[config.mk]
export PLATFORM = ihp-sg13g2
export DESIGN_NAME = simd_addsat_pipe
export DESIGN_NICKNAME = d
export VERILOG_FILES = /design/src/rtl/simd_addsat_pipe.sv
export SDC_FILE = /design/constraint.sdc
export NUM_CORES = 1
export LEC_CHECK = 0
export BUFFER_PORTS_ARGS = -buffer_cell sg13g2_buf_4
export CAP_MARGIN = 25
export CORE_UTILIZATION = 55
export CTS_CLUSTER_SIZE = 6
export DETAILED_ROUTE_END_ITERATION = 8
export GPL_TIMING_DRIVEN = 1
export PLACE_DENSITY = 0.78
export SKIP_LAST_GASP = 1
export SYNTH_ARGS = -nofsm -noshare
export SYNTH_HDL_FRONTEND = slang
export SYNTH_SLANG_ARGS = --single-unit
[constraint.sdc]
create_clock -name clk -period 2.2 [get_ports clk]
set_input_delay 0.44 -clock clk [delete_from_list [all_inputs] [get_ports clk]]
set_output_delay 0.44 -clock clk [all_outputs]
set_load 0.01 [all_outputs]
[src/rtl/simd_addsat_pipe.sv]
// simd_addsat_pipe: two-stage saturating SIMD adder (ADD/SUB/PADDS/RED) with valid/ready handshake
// Ports:
//   clk, rst            clock, asynchronous active-high reset
//   in_valid/in_ready   input handshake; a, b, mode sampled on transfer
//   out_valid/out_ready output handshake; sum, cout, ovfl held while stalled
//   clr_sticky          synchronous clear of sat_sticky (a coinciding saturating transfer wins)
//   sat_sticky          OR of ovfl over transferred results
module simd_addsat_pipe #(
    parameter int WIDTH = 16,
    parameter int LANES = 4
) (
    input  logic             clk,
    input  logic             rst,
    input  logic             in_valid,
    output logic             in_ready,
    input  logic [WIDTH-1:0] a,
    input  logic [WIDTH-1:0] b,
    input  logic [1:0]       mode,
    output logic             out_valid,
    input  logic             out_ready,
    output logic [WIDTH-1:0] sum,
    output logic             cout,
    output logic             ovfl,
    input  logic             clr_sticky,
    output logic             sat_sticky
);
    localparam int LW = WIDTH / LANES;
    localparam logic [WIDTH-1:0] SMIN = {1'b1, {(WIDTH-1){1'b0}}};

    if (WIDTH % LANES != 0 || LW < 2 || WIDTH < LW + $clog2(2*LANES)) begin : g_bad
        $error("simd_addsat_pipe: illegal WIDTH/LANES combination");
    end

    logic [WIDTH-1:0] bo, padds, acc;
    logic [WIDTH:0]   full;
    logic [LW:0]      ls;
    logic             fovf, povf;
    logic [WIDTH+1:0] r_res, s1_res_d, s1_res_q, s2_res_d, s2_res_q;
    logic             s1_full_d, s1_full_q, s2_full_d, s2_full_q, sticky_d, sticky_q;
    logic             s2_mv, acc_in;

    always_comb begin
        bo   = mode[0] ? ~b : b;
        full = {1'b0, a} + {1'b0, bo} + {{WIDTH{1'b0}}, mode[0]};
        fovf = (a[WIDTH-1] == bo[WIDTH-1]) && (full[WIDTH-1] != a[WIDTH-1]);
        padds = '0;
        povf  = 1'b0;
        acc   = '0;
        ls    = '0;
        for (int i = 0; i < LANES; i++) begin
            ls = {a[i*LW+LW-1], a[i*LW +: LW]} + {b[i*LW+LW-1], b[i*LW +: LW]};
            // lane overflow when the extra sign bit disagrees with the lane MSB
            padds[i*LW +: LW] = (ls[LW] != ls[LW-1]) ? {ls[LW], {(LW-1){~ls[LW]}}} : ls[LW-1:0];
            povf = povf | (ls[LW] != ls[LW-1]);
            acc = acc + {{(WIDTH-LW){a[i*LW+LW-1]}}, a[i*LW +: LW]}
                      + {{(WIDTH-LW){b[i*LW+LW-1]}}, b[i*LW +: LW]};
        end
        r_res[WIDTH-1:0] = mode == 2'b11 ? acc :
                           mode == 2'b10 ? padds :
                           fovf ? (a[WIDTH-1] ? SMIN : ~SMIN) : full[WIDTH-1:0];
        r_res[WIDTH]     = !mode[1] && full[WIDTH];
        r_res[WIDTH+1]   = mode == 2'b10 ? povf : (!mode[1] && fovf);
    end

    // S2 can load whenever it is empty or its result leaves this cycle
    assign s2_mv    = !s2_full_q || out_ready;
    assign in_ready = !s1_full_q || s2_mv;
    assign acc_in   = in_valid && in_ready;

    always_comb begin
        s1_full_d = acc_in || (s1_full_q && !s2_mv);
        s1_res_d  = acc_in ? r_res : s1_res_q;
        s2_full_d = s2_mv ? s1_full_q : s2_full_q;
        s2_res_d  = (s2_mv && s1_full_q) ? s1_res_q : s2_res_q;
        sticky_d  = (s2_full_q && out_ready && s2_res_q[WIDTH+1]) || (sticky_q && !clr_sticky);
    end

    always_ff @(posedge clk or posedge rst) begin
        if (rst) begin
            s1_full_q <= 1'b0;
            s2_full_q <= 1'b0;
            s1_res_q  <= '0;
            s2_res_q  <= '0;
            sticky_q  <= 1'b0;
        end else begin
            s1_full_q <= s1_full_d;
            s2_full_q <= s2_full_d;
            s1_res_q  <= s1_res_d;
            s2_res_q  <= s2_res_d;
            sticky_q  <= sticky_d;
        end
    end

    assign out_valid         = s2_full_q;
    assign {ovfl, cout, sum} = s2_res_q;
    assign sat_sticky        = sticky_q;
endmodule

* Word level (Yosys, flattened, before mapping)
Cells that the tools add are included.
Storage, ports and cells: register bits after elaboration 39, word-level logic and storage cells 62, input bits 39, output and inout port bits 21
Cells by class: reductions and logical operators 18, bitwise logic cells 8, equality and inequality tests 8, $add $sub $neg 13, mux-type cells 10
Operators with widths (number):
- 16-bit two-way mux | 5
- 4-bit by 4-bit adder with 5-bit output | 5
- 16-bit by 16-bit adder with 17-bit output | 1
- 17-bit by 1-bit adder with 17-bit output | 1
- 4-bit two-way mux | 4
- 16-bit inverter | 1
- 10-bit by 4-bit adder with 11-bit output | 1
- 9-bit by 4-bit adder with 10-bit output | 1
- 8-bit by 4-bit adder with 9-bit output | 1
- 1-bit logical AND | 9
- 7-bit by 4-bit adder with 8-bit output | 1
- 6-bit by 4-bit adder with 7-bit output | 1
- 5-bit by 4-bit adder with 6-bit output | 1
- 1-bit zero test | 5
- 1-bit inequality test | 5
- 2-bit equality test, second input constant | 2
- 1-bit logical OR | 4
- 1-bit inverter | 4
- 1-bit bitwise OR | 3
- 1-bit equality test | 1
- 1-bit two-way mux | 1

* Depth between registers and ports, before layout
depth after elaboration 9, gate-level depth with buffers 15, mapped depth without buffers 12

* Worst setup path after synthesis
Ideal clock, no wire load.
path type input-to-reg, start point input a[5], end point register s1_res_q[14], path slack -161 ps, arrival time 2233 ps, buffers on the path 2, stages on the path 14, required time 2072 ps, setup time 128 ps, path through buf_8 -> xor2_1 -> xnor2_1 -> xnor2_1 -> mux2_1 -> a221oi_1 -> nand4_1 -> xnor2_1 -> nor2_2 -> a221oi_1 -> o21ai_1 -> buf_4 -> and4_1 -> a22oi_1
On the way: longest elaborated chain between the ends 7, elaborated cells on any way between the ends 13, those cells by class 8 x add/sub; 1 x eq/ne; 3 x mux; 1 x reduce/logical
Ends and longest elaborated chain:
- start, declared | RTL line 16 | input logic [WIDTH-1:0] a,
- 5-bit by 4-bit adder with 6-bit output / 16-bit by 16-bit adder with 17-bit output (equally long branches) | RTL line 55, 44
- 6-bit by 4-bit adder with 7-bit output / 17-bit by 1-bit adder with 17-bit output (equally long branches) | RTL line 56, 44
- 7-bit by 4-bit adder with 8-bit output / 1-bit inequality test (equally long branches) | RTL line 55, 45
- 8-bit by 4-bit adder with 9-bit output / 1-bit logical AND (equally long branches) | RTL line 56, 45
- 9-bit by 4-bit adder with 10-bit output / 16-bit two-way mux (equally long branches) | RTL line 55, 60
- 10-bit by 4-bit adder with 11-bit output / 16-bit two-way mux (equally long branches) | RTL line 56, 59
- 16-bit two-way mux (*) | RTL line 58 | r_res[WIDTH-1:0] = mode == 2'b11 ? acc :
- end signal, assigned | RTL line 88 | s1_res_q <= s1_res_d;
- end, declared | RTL line 38 | logic [WIDTH+1:0] r_res, s1_res_d, s1_res_q, s2_res_d, s2_res_q;
Every way passes the cells marked *; elsewhere a longest branch is shown, timed or not. A chain may end at the register's enable or synchronous reset.

* Worst setup path after layout
start point input a[6], end point register s1_res_q[12]
Same word-level chain as after synthesis.

==> results_dict.tcl <==
set metrics [dict create \
    status "complete, but fails checks" \
    violations "negative setup slack" \
    r2r_slack_ns 0.88 \
    p_total_mw 3.50 \
    seqPwrFrac 0.379 \
    drtIter0Drc 635 \
    core_region_area_um2 17700 \
    clk_path_buf_depth 2 \
    end_kind "register" \
    pwr-share-comb 0.539 \
    start_kind "primary input" \
    grt_pass1_vias 6516 \
    die_h_um 169 \
    finalHoldViolCount 0 \
    dieArea_um2 28600 \
    grt_max_degree 9 \
    ys_warn_count 1 \
    ys_seq_area_frac 0.193 \
    cts_root_buf "buf_4" \
    antenna_cells 0 \
    hold_path.class "register to register" \
    ys_types 34 \
    final_cells 1113 \
    period_share 1.06 \
    die_x_um 169 \
    worst-path-max-fanout 8 \
    overflow 0 \
    htreeDepth 3 \
    setup_slack_ns -0.121 \
    io_pins 60 \
    syn2layout_area_growth_pct 28.4 \
    cts_tree "built" \
    worst_pin_slew_ns 0.265 \
    vias_per_cell 6.34 \
    maxCapViolCount 0 \
    post_drt_wl_per_cell_um 23.0 \
    p_sw_frac 0.341 \
    grt_pass1_wl_um 39900 \
    syn_area_um2 9880 \
    synth-seq-cells 39 \
    syn-num-nets 881 \
    whs_ns 0.285 \
    powerDensity_nw_per_um2 276 \
    p_sw_mw 1.19 \
    numClockSinks 39 \
    cp_data_required_time_ns 2.29 \
    antenna_found_initial 0 \
    max-vdd-ir-drop_mv 5.25 \
    cts.clk_slew.worst_paths_ns 0.04 \
    power_frac_clock 0.082 \
    drv_fanout 0 \
    layout-drive-gt1-share 0.121 \
    place_hpwl_um 21100 \
    tns_ns -1.12 \
    insertion_delay_ns 0.22 \
    most-common-layout-cells "buf_1, o21ai_1, nand2_1" \
    dp_cells 1077 \
    synth-main-ff-cell "dfrbpq_1" \
    p_int_mw 2.31 \
    layout_commonest_cell "buf_1" \
    timing.fmax_mhz 431 \
    numCtsBuffers 9 \
    gp_routability_congestion 0.525 \
    period_needed_ns 2.32 \
    synth_cells 842 \
    slew_violations 0 \
    p_leak_nw 402 \
    ant_nets 0 \
    vias 7052 \
    final_util 0.718 \
    syn_area_per_cell_um2 11.7 \
    critPathKind "primary input to register" \
    firstDrtPassIters 5 \
    finalSetupViolCount 13 \
    row_count 35 \
    skew_ns 0.00270 \
    grt_use_total 0.117 \
    drcViolationCount 0 \
    start_util 0.559 \
    port_buffers 59 \
    cts_hold_buf 0 \
    rsz0062_at_grt "true" \
    slew_headroom 0.894 \
    num_tap_cells 0 \
    routed_wl_um 25600 \
    arrival_ns 2.41 \
    nNetsFinal 1153 \
    n_fill_cell 845 \
]
[cell usage after synthesis (9+ instances only)]
cell type / instances / share of area
o21ai_1: 87 / 0.080
nand2_1: 78 / 0.057
nor2_1: 77 / 0.057
xnor2_1: 76 / 0.11
a21oi_1: 74 / 0.068
buf_1: 44 / 0.032
inv_1: 41 / 0.023
dfrbpq_1: 39 / 0.19
nand3_1: 35 / 0.032
a22oi_1: 31 / 0.034
nand2b_1: 27 / 0.025
nor3_1: 26 / 0.024
a21o_1: 25 / 0.032
xor2_1: 24 / 0.035
a221oi_1: 22 / 0.032
buf_2: 21 / 0.019
and2_1: 19 / 0.017
mux2_1: 19 / 0.035
nor2b_1: 14 / 0.013
or2_1: 12 / 0.011
nor4_1: 9 / 0.0099
[metal layers]
layer | wire (um) | vias to the layer above | GRT usage
Metal1 | - | 3480 | -
Metal2 | 12700 | 3112 | 0.319
Metal3 | 10200 | 458 | 0.164
Metal4 | 2720 | 2 | 0.00513
Metal5 | 8 | - | 0
[worst paths after layout]
kind	startpoint	endpoint	cells past startpoint
max	a[6]	s1_res_q[12]	16
min	s2_res_q[15]	s2_res_q[15]	2
max reg2reg	out_valid	s1_res_q[7]	6
min reg2reg	s2_res_q[15]	s2_res_q[15]	2
max in group asynchronous	rst	s2_res_q[7]	5
min in group asynchronous	rst	s1_res_q[5]	2
[what timing repair did]
action,in CTS,in global routing
setup buffers,10,17
resized for setup,7,30
cloned,0,0
setup endpoints to repair,16,16
hold endpoints to repair,0,0
pin swaps,26,33
[cells by family (layout without fill, tap and decap cells)]
kind of cell	count (synthesis)	in the layout	synth area share
AOI/OAI and AO/OA	240	240	0.248
muxes	19	19	0.0349
xor gates and xnor gates	100	100	0.147
and+or+nand+nor	328	328	0.286
buffers and inverters	116	387	0.0910
DFF	39	39	0.193
[sequential cells by signal, indices dropped and copies added, names as in the netlist]
signal and flops:
out_valid 1, s1_full_q 1, s1_res_q 18, s2_res_q 18, sat_sticky 1
[power groups by stage]
stage | sequential (mW) | clock, mW | combinational (mW)
2_1_floorplan | 1.34 | 0 | 1.03
3_3_place_gp | 1.33 | 0 | 1.68
3_5_place_dp | 1.34 | 0 | 1.74
4_1_cts | 1.33 | 0.296 | 1.77
5_1_grt | 1.35 | 0.324 | 2.06
6_report | 1.33 | 0.289 | 1.89
[worst max-delay path, stage by stage]
cell and delay [ns]:
buf_4 0.08, a21oi_1 0.08, a21oi_2 0.12, buf_2 0.13, buf_1 0.10, a21oi_1 0.07
or4_1 0.18, nand3b_1 0.07, a21o_1 0.15, nand3_1 0.13, a22oi_1 0.18, a221oi_1 0.16
o21ai_1 0.15, buf_4 0.15, and3_2 0.14, a22oi_1 0.07
[layout make-up]
cell class              instances  area [um2]  area share
inverters                      42         230      0.0182
repair buffers                335        3250       0.256
flip-flops and latches         39        1910       0.151
clock buffers                   9         131      0.0103
clock inverters                 1        5.44    0.000429
multi-input cells             687        7160       0.564
[through the flow]
step / setup WS [ns] / area [um2]
2_1_floorplan: -0.155 / 9920
3_3_place_gp: -0.272 / 12100
3_5_place_dp: -0.341 / 12100
4_1_cts: -0.0191 / 12300
5_1_grt: -0.251 / 12700
6_report: -0.121 / 12700
Note: power is estimated with default switching activity, not from simulation.
